**src/rtl/adc128s022_responder.sv**
```systemverilog
// -----------------------------------------------------------------------------
// adc128s022_responder
//
// Synthesisable stand-in for an ADC128S022 on the far side of the adc_sck /
// adc_cs_n / din / dout pins. Parallel 12-bit channel words are injected on
// ch_data. The responder decodes the 3-bit channel address shifted in on din
// and returns the addressed channel on dout, MSB first, in the device's
// 16-clock frame format (4 leading zeros, then 12 data bits).
//
// Ports
//   clk_50     : system clock; all logic on its rising edge
//   rst        : synchronous, active-high reset
//   adc_sck    : serial clock from the master (asynchronous, synchronised here)
//   adc_cs_n   : active-low chip select from the master
//   din        : control word from the master (address on rising edges 3..5)
//   ch_data    : NUM_CH packed samples, channel k at [k*CH_W +: CH_W]
//   dout       : serial sample to the master, 0 whenever dout_oe is 0
//   dout_oe    : high while a frame is active (models device tri-state)
//   frame_done : one-cycle pulse per completed 16-clock frame
//   conv_addr  : channel converted in the last completed frame
//   conv_data  : sample sent in the last completed frame
//
// Configuration
//   ADC_EMU_NOISE_EN : when defined, a 16-bit Fibonacci LFSR (taps 16,14,13,11)
//                      XORs its two LSBs into each latched sample and steps
//                      once on the cycle after every latch. When undefined
//                      no LFSR is built and samples pass through unchanged.
//
// SYNC_STAGES must be at least 2.
// -----------------------------------------------------------------------------
module adc128s022_responder #(
  parameter int          CH_W        = 12,
  parameter int          NUM_CH      = 8,
  parameter int          SYNC_STAGES = 2,
  parameter logic [15:0] NOISE_SEED  = 16'hACE1
) (
  input  logic                     clk_50,
  input  logic                     rst,
  input  logic                     adc_sck,
  input  logic                     adc_cs_n,
  input  logic                     din,
  input  logic [NUM_CH*CH_W-1:0]   ch_data,
  output logic                     dout,
  output logic                     dout_oe,
  output logic                     frame_done,
  output logic [2:0]               conv_addr,
  output logic [CH_W-1:0]          conv_data
);

  typedef enum logic [1:0] {
    WAIT_HI = 2'd0,
    IDLE    = 2'd1,
    FRAME   = 2'd2
  } state_t;

  // Channels outside 0..NUM_CH-1 read as zero.
  function automatic logic [CH_W-1:0] select_channel(
    input logic [NUM_CH*CH_W-1:0] data,
    input logic [2:0]             addr
  );
    logic [CH_W-1:0] res;
    res = {CH_W{1'b0}};
    for (int k = 0; k < NUM_CH; k++) begin
      res = (addr == k[2:0]) ? data[k*CH_W +: CH_W] : res;
    end
    return res;
  endfunction

  logic [SYNC_STAGES-1:0] sck_sync_r;
  logic [SYNC_STAGES-1:0] cs_sync_r;
  logic [SYNC_STAGES-1:0] din_sync_r;
  logic                   sck_prev_r;
  logic                   cs_prev_r;

  logic sck_s, cs_s, din_s;
  logic sck_rise_s, sck_fall_s, cs_rise_s, cs_fall_s;

  state_t          state_r;
  logic [4:0]      rise_cnt_r;
  logic [4:0]      fall_cnt_r;
  logic [2:0]      addr_cur_r;
  logic [2:0]      addr_next_r;
  logic [CH_W-1:0] sample_r;
  logic            dout_r;
  logic            dout_oe_r;
  logic            frame_done_r;
  logic [2:0]      conv_addr_r;
  logic [CH_W-1:0] conv_data_r;

  logic [4:0]      rise_nxt_s;
  logic [4:0]      fall_nxt_s;
  logic [2:0]      addr_nxt_s;
  logic [CH_W-1:0] sample_nxt_s;
  logic [CH_W-1:0] shifted_s;
  logic            dout_nxt_s;
  logic            latch_s;
  logic            done_s;
  logic            frame_act_s;
  logic [CH_W-1:0] noise_s;

  // Synchroniser chains plus one history flop for edge detection.
  // Chains clear to 0 so a chip select held low through reset is never
  // mistaken for a fresh falling edge.
  always_ff @(posedge clk_50) begin
    if (rst) begin
      sck_sync_r <= {SYNC_STAGES{1'b0}};
      cs_sync_r  <= {SYNC_STAGES{1'b0}};
      din_sync_r <= {SYNC_STAGES{1'b0}};
      sck_prev_r <= 1'b0;
      cs_prev_r  <= 1'b0;
    end else begin
      sck_sync_r <= {sck_sync_r[SYNC_STAGES-2:0], adc_sck};
      cs_sync_r  <= {cs_sync_r[SYNC_STAGES-2:0], adc_cs_n};
      din_sync_r <= {din_sync_r[SYNC_STAGES-2:0], din};
      sck_prev_r <= sck_sync_r[SYNC_STAGES-1];
      cs_prev_r  <= cs_sync_r[SYNC_STAGES-1];
    end
  end

  assign sck_s      = sck_sync_r[SYNC_STAGES-1];
  assign cs_s       = cs_sync_r[SYNC_STAGES-1];
  assign din_s      = din_sync_r[SYNC_STAGES-1];
  assign sck_rise_s = sck_s & ~sck_prev_r;
  assign sck_fall_s = ~sck_s & sck_prev_r;
  assign cs_rise_s  = cs_s & ~cs_prev_r;
  assign cs_fall_s  = ~cs_s & cs_prev_r;

  // SCK edges only count inside a frame that is not being aborted this cycle.
  assign frame_act_s = (state_r == FRAME) && !cs_rise_s;

  // Next-state datapath for one SCK edge inside a frame.
  always_comb begin
    rise_nxt_s   = rise_cnt_r;
    fall_nxt_s   = fall_cnt_r;
    addr_nxt_s   = addr_next_r;
    sample_nxt_s = sample_r;
    dout_nxt_s   = dout_r;
    latch_s      = 1'b0;
    // Falls 5..15 walk the sample MSB-1 down to bit 0.
    shifted_s    = sample_r << (fall_cnt_r - 5'd3);
    if (frame_act_s && sck_rise_s && (rise_cnt_r < 5'd16)) begin
      case (rise_cnt_r)
        5'd2:    addr_nxt_s[2] = din_s;
        5'd3:    addr_nxt_s[1] = din_s;
        5'd4:    addr_nxt_s[0] = din_s;
        default: addr_nxt_s    = addr_next_r;
      endcase
      rise_nxt_s = rise_cnt_r + 5'd1;
    end else if (frame_act_s && sck_fall_s && (fall_cnt_r < 5'd16)) begin
      fall_nxt_s = fall_cnt_r + 5'd1;
      if (fall_cnt_r == 5'd3) begin
        // Fourth fall: the sample is captured here and nowhere else.
        latch_s      = 1'b1;
        sample_nxt_s = select_channel(ch_data, addr_cur_r) ^ noise_s;
        dout_nxt_s   = sample_nxt_s[CH_W-1];
      end else if ((fall_cnt_r >= 5'd4) && (fall_cnt_r <= 5'd14)) begin
        dout_nxt_s = shifted_s[CH_W-1];
      end else begin
        dout_nxt_s = 1'b0;
      end
    end else begin
      dout_nxt_s = dout_r;
    end
    // Completion is judged on updated counts, so whichever edge is last wins.
    done_s = (rise_nxt_s == 5'd16) && (fall_nxt_s == 5'd16);
  end

`ifdef ADC_EMU_NOISE_EN
  logic [15:0] lfsr_r;
  logic        lfsr_step_r;

  function automatic logic [15:0] lfsr_advance(input logic [15:0] cur);
    return {cur[14:0], cur[15] ^ cur[13] ^ cur[12] ^ cur[10]};
  endfunction

  // Noise LFSR advances on the cycle after each sample latch.
  always_ff @(posedge clk_50) begin
    if (rst) begin
      lfsr_r      <= NOISE_SEED;
      lfsr_step_r <= 1'b0;
    end else begin
      lfsr_step_r <= latch_s;
      if (lfsr_step_r) begin
        lfsr_r <= lfsr_advance(lfsr_r);
      end else begin
        lfsr_r <= lfsr_r;
      end
    end
  end

  assign noise_s = {{(CH_W-2){1'b0}}, lfsr_r[1:0]};
`else
  assign noise_s = {CH_W{1'b0}};
  logic unused_cfg_s;
  assign unused_cfg_s = latch_s ^ (^NOISE_SEED);
`endif

  // Frame control FSM with registered outputs.
  always_ff @(posedge clk_50) begin
    if (rst) begin
      state_r      <= WAIT_HI;
      rise_cnt_r   <= 5'd0;
      fall_cnt_r   <= 5'd0;
      addr_cur_r   <= 3'd0;
      addr_next_r  <= 3'd0;
      sample_r     <= {CH_W{1'b0}};
      dout_r       <= 1'b0;
      dout_oe_r    <= 1'b0;
      frame_done_r <= 1'b0;
      conv_addr_r  <= 3'd0;
      conv_data_r  <= {CH_W{1'b0}};
    end else begin
      frame_done_r <= 1'b0;
      case (state_r)
        WAIT_HI: begin
          // Re-arm only once CS has been seen high, so a reset inside a
          // frame cannot pick the frame up halfway.
          dout_r    <= 1'b0;
          dout_oe_r <= 1'b0;
          state_r   <= cs_s ? IDLE : WAIT_HI;
        end
        IDLE: begin
          dout_r <= 1'b0;
          if (cs_fall_s) begin
            state_r     <= FRAME;
            rise_cnt_r  <= 5'd0;
            fall_cnt_r  <= 5'd0;
            addr_cur_r  <= 3'd0;
            addr_next_r <= 3'd0;
            dout_oe_r   <= 1'b1;
          end else begin
            state_r   <= IDLE;
            dout_oe_r <= 1'b0;
          end
        end
        FRAME: begin
          if (cs_rise_s) begin
            state_r   <= IDLE;
            dout_r    <= 1'b0;
            dout_oe_r <= 1'b0;
          end else begin
            state_r     <= FRAME;
            dout_oe_r   <= 1'b1;
            dout_r      <= dout_nxt_s;
            sample_r    <= sample_nxt_s;
            addr_next_r <= addr_nxt_s;
            if (done_s) begin
              // Frame complete: publish it and chain straight into the next.
              frame_done_r <= 1'b1;
              conv_addr_r  <= addr_cur_r;
              conv_data_r  <= sample_nxt_s;
              addr_cur_r   <= addr_nxt_s;
              rise_cnt_r   <= 5'd0;
              fall_cnt_r   <= 5'd0;
            end else begin
              rise_cnt_r <= rise_nxt_s;
              fall_cnt_r <= fall_nxt_s;
            end
          end
        end
        default: begin
          state_r   <= WAIT_HI;
          dout_r    <= 1'b0;
          dout_oe_r <= 1'b0;
        end
      endcase
    end
  end

  assign dout       = dout_r;
  assign dout_oe    = dout_oe_r;
  assign frame_done = frame_done_r;
  assign conv_addr  = conv_addr_r;
  assign conv_data  = conv_data_r;

endmodule

```
**config.mk**
```make
export PLATFORM = asap7
export DESIGN_NAME = adc128s022_responder
export DESIGN_NICKNAME = d
export VERILOG_FILES = /design/src/rtl/adc128s022_responder.sv
export SDC_FILE = /design/constraint.sdc
export NUM_CORES = 1
export LEC_CHECK = 0
export ABC_AREA = 1
export BUFFER_PORTS_ARGS = -buffer_cell BUFx4_ASAP7_75t_R
export CORE_UTILIZATION = 60
export CORNER = TC
export CTS_BUF_LIST = BUFx8_ASAP7_75t_R
export DETAILED_ROUTE_END_ITERATION = 6
export PLACE_DENSITY = 0.95
export SYNTH_ARGS = -nofsm -noshare
export SYNTH_HDL_FRONTEND = slang
export SYNTH_SLANG_ARGS = --single-unit
```
**constraint.sdc**
```tcl
# times in ps, capacitances in fF
create_clock -name clk_50 -period 510 [get_ports clk_50]
set_clock_uncertainty 20 [all_clocks]
set_input_delay 102 -clock clk_50 [delete_from_list [all_inputs] [get_ports clk_50]]
set_output_delay 102 -clock clk_50 [all_outputs]
set_load 1 [all_outputs]
```
==> tab_implementation.tex <==
\begin{tabular}{lr}
\hline
Metric & Value \\
\hline
\multicolumn{2}{l}{\textbf{Status}} \\
Run status & complete, no violations \\
\multicolumn{2}{l}{\textbf{Final layout}} \\
Non-Filler Cell Area, Final & 73.1 sq um \\
Net total in the final layout & 704 \\
Final design utilization & 0.757 \\
P\&R area growth vs syn & 21.8\% \\
Non-filler instance count after layout & 676 \\
FF/Latch Area & 16.3 sq um \\
Diode count & 0 \\
Fill cell count & 454 \\
Fraction of layout cells with a size suffix above 1 & 0.305 \\
Multi-input gate area in the final layout & 38.7 sq um \\
\multicolumn{2}{l}{\textbf{Worst setup path}} \\
CP max stage delay & 71 ps \\
Critical path type & flop to flop \\
Ordered cell list for the critical path & INVx2 -> NOR2x1 -> NAND2x2 -> NOR2x1 -> AO21x1 -> OAI21x1 -> NAND2x2 -> NOR2x2 -> NAND2x2 -> NOR2x2 -> OAI21x1 -> NOR2x1 \\
Arrival time at the worst endpoint & 435 ps \\
Largest fanout on the critical path & 15 \\
Crit path launch type & flop \\
CP max stage cell & DFFHQNx1 \\
Sum of buffers and inverters on the critical path & 1 \\
Largest delay contributor family on the critical path & simple AND/OR/NAND/NOR gates \\
Worst path required time & 528 ps \\
Crit end category & flop \\
\multicolumn{2}{l}{\textbf{Floorplan}} \\
DIE AREA & 144 sq um \\
Initial Util & 0.622 \\
Number of ports placed on the die boundary & 119 \\
Die span in x & 12.0 um \\
Height of the die & 12.0 um \\
Cell Rows & 36 \\
Area inside the core boundary & 96.6 sq um \\
\multicolumn{2}{l}{\textbf{Power}} \\
Int Pwr & 0.194 mW \\
Leakage dissipation & 71.8 nW \\
Logic gate share of total power & 0.138 \\
Sw Ratio & 0.225 \\
Share of power burned in registers & 0.524 \\
Max IR drop VDD & 2050 uV \\
Power consumption & 0.251 mW \\
Switching power of the nets & 0.0565 mW \\
Clock power share & 0.338 \\
Pwr Density & 3430 mW/mm\^{}2 \\
\multicolumn{2}{l}{\textbf{Yosys}} \\
Fraction of registers with async set/reset & 0 \\
Number of synthesized register bits & 56 \\
Count of yosys warnings during synthesis & 1 \\
Number of library cell types mapped by synthesis & 39 \\
Synthesized area per cell & 0.120 sq um \\
Post-synth net total & 602 \\
Mapped Cells & 501 \\
Part of the Yosys area used for sequential elements & 0.272 \\
Post-Syn Area & 60.0 sq um \\
Most instantiated flip-flop cell in the synthesis netlist & DFFHQNx1 \\
\multicolumn{2}{l}{\textbf{Route}} \\
Total routed wirelength & 1.37 mm \\
First drt pass iteration count & 4 \\
Number of design-rule violations left by the first detailed-router iteration & 93 \\
Detailed-routing wirelength on M2 & 507 um \\
M4 layer wire length in the routed design & 194 um \\
Antenna Violating Nets Remaining & 0 \\
Detailed-route via count & 4697 \\
DR WL/cell & 2.03 um \\
DR WL M3 & 635 um \\
Number of remaining DRC errors & 0 \\
Average vias per placed instance & 6.95 \\
\multicolumn{2}{l}{\textbf{Clocking}} \\
Number of setup buffers added after CTS & 0 \\
Number of resized instances in the post-cts repair step & 0 \\
Count of hold-fix buffers inserted at cts & 0 \\
Reg clk slew, reported paths & 21 ps \\
Clock latency at the later pin of the worst-skew pair & 51 ps \\
Deepest clock path buffer count & 2 \\
CTS Buf Count & 5 \\
Clock tree from TritonCTS & built \\
H-tree lvl count & 2 \\
Clock Sinks & 56 \\
Buffer type at the clock tree root & BUFx8 \\
\multicolumn{2}{l}{\textbf{Timing}} \\
Number of hold violations in the final report & 0 \\
Post-route minimum period & 417 ps \\
Maximum operating frequency & 2.40 GHz \\
Summed negative setup slack over all endpoints & 0 ps \\
Fin crit share & 0.818 \\
Worst rel slew slack & 0.558 \\
Final Hold Slack & 29.7 ps \\
Unrepaired setup endpoints after global routing & no \\
Pin slew with the least headroom to its limit & 141 ps \\
Setup slack after layout & 93.0 ps \\
Count of final setup violators & 0 \\
Final count of pins violating max slew & 0 \\
\multicolumn{2}{l}{\textbf{Global routing}} \\
Overall track demand over capacity in global routing & 0.116 \\
Remaining Overflow, GRT & 0 \\
Maximum number of pins on one net before global-route repair & 33 \\
Wire length of the first global-routing pass & 2.20 mm \\
Via count of the first global-routing pass & 4387 \\
\multicolumn{2}{l}{\textbf{Placed design}} \\
Sum of net half-perimeters after detailed placement & 1.14 mm \\
Global placement routability congestion & 0.600 \\
Dpl ws & 95.2 ps \\
Quantity of I/O buffers inserted on ports & 118 \\
Area after DPL & 71.9 sq um \\
Count of placed standard cells including taps & 668 \\
\multicolumn{2}{l}{\textbf{Worst hold path}} \\
Hold crit path type & flop to flop \\
\multicolumn{2}{l}{\textbf{Job}} \\
Number of max-cap violations & 0 \\
\hline
\end{tabular}
logic make-up after synthesis:
| kind of cell | count (synthesis) | share of synthesized area |
|---|---|---|
| compound gates | 118 | 0.242 |
| buf+inv | 83 | 0.0843 |
| xor+xnor | 4 | 0.0109 |
| flops | 56 | 0.272 |
| simple gates | 240 | 0.391 |
metal layers:
metal / track usage / vias up / share of wire
M1: - / 1864 / -
M7: 0 / - / 0
M2: 0.282 / 2428 / 0.37
M4: 0.0291 / 41 / 0.14
M6: 0 / 0 / 0
M5: 0.0238 / 0 / 0.025
M3: 0.229 / 364 / 0.46
power groups by stage:
stage | Sequential [mW] | Combinational (mW) | Clock [mW]
after floorplan | 0.137 | 0.0117 | 0
after global placement | 0.137 | 0.0340 | 0
after detailed placement | 0.137 | 0.0344 | 0
after CTS | 0.132 | 0.0345 | 0.0856
after global routing | 0.131 | 0.0357 | 0.0891
final | 0.131 | 0.0345 | 0.0849
worst paths after layout:
| path | slack, ps | startpoint | to | depth (start not counted) |
|---|---|---|---|---|
| max | 93 | state_r[0] | conv_addr[0] | 12 |
| min | 30 | sck_sync_r[0] | sck_sync_r[1] | 1 |
| max reg2reg | 93 | state_r[0] | conv_addr[0] | 12 |
| min reg2reg | 30 | sck_sync_r[0] | sck_sync_r[1] | 1 |
cell usage in the layout, fill, tap and decap left out, types with 8 or more instances in the layout:
| cell | synthesis | routed |
|---|---|---|
| AND2x2 | 23 | 23 |
| NAND3x1 | 10 | 10 |
| AO21x1 | 17 | 17 |
| AOI21x1 | 20 | 20 |
| AOI221x1 | 8 | 8 |
| NOR2x1 | 52 | 52 |
| OAI21x1 | 36 | 36 |
| NAND2x1 | 85 | 85 |
| BUFx4 | 0 | 118 |
| DFFHQNx1 | 56 | 56 |
| OR3x1 | 9 | 9 |
| AOI22x1 | 10 | 10 |
| INVx1 | 54 | 54 |
| AND3x1 | 32 | 32 |
registers in the layout, indices dropped and copies added (netlist names):
| signal | cells |
|---|---|
| cs_sync_r | 2 |
| frame_done | 1 |
| sck_prev_r | 1 |
| state_r | 2 |
| fall_cnt_r | 5 |
| din_sync_r | 2 |
| conv_data | 12 |
| dout | 1 |
| rise_cnt_r | 5 |
| dout_oe | 1 |
| sck_sync_r | 2 |
| conv_addr | 3 |
| cs_prev_r | 1 |
| sample_r | 12 |
| addr_cur_r | 3 |
| addr_next_r | 3 |
Yosys cell counts, types with 2 or more instances:
master / number / area share
AO22x1: 3 / 0.0066
OAI22x1: 7 / 0.017
AND4x1: 6 / 0.010
AOI211x1: 2 / 0.0058
NAND3x1: 10 / 0.027
XOR2x2: 2 / 0.0053
OA211x2: 5 / 0.0097
NOR2x1: 52 / 0.076
NAND2x2: 7 / 0.017
AOI221x1: 8 / 0.027
AO32x1: 4 / 0.0078
AOI22x1: 10 / 0.024
INVx1: 54 / 0.039
AND2x2: 23 / 0.034
INVx2: 2 / 0.0019
NOR3x1: 6 / 0.016
DFFHQNx1: 56 / 0.27
AND3x1: 32 / 0.047
OR3x1: 9 / 0.013
BUFx6f: 3 / 0.0073
AO21x1: 17 / 0.025
AOI21x1: 20 / 0.039
OA21x2: 6 / 0.010
BUFx3: 2 / 0.0029
OAI21x1: 36 / 0.070
NOR2x2: 5 / 0.012
BUFx2: 17 / 0.021
INVx3: 2 / 0.0024
NAND2x1: 85 / 0.12
layout make-up:
type / instances / area share
clock buffers: 6 / 0.0144
clock inverters: 2 / 0.00239
inverters: 58 / 0.0359
multi-input cells: 362 / 0.528
flip-flops and latches: 56 / 0.223
well taps: 72 / 0.0287
repair buffers: 120 / 0.167
(Power assumes the default switching activity.)
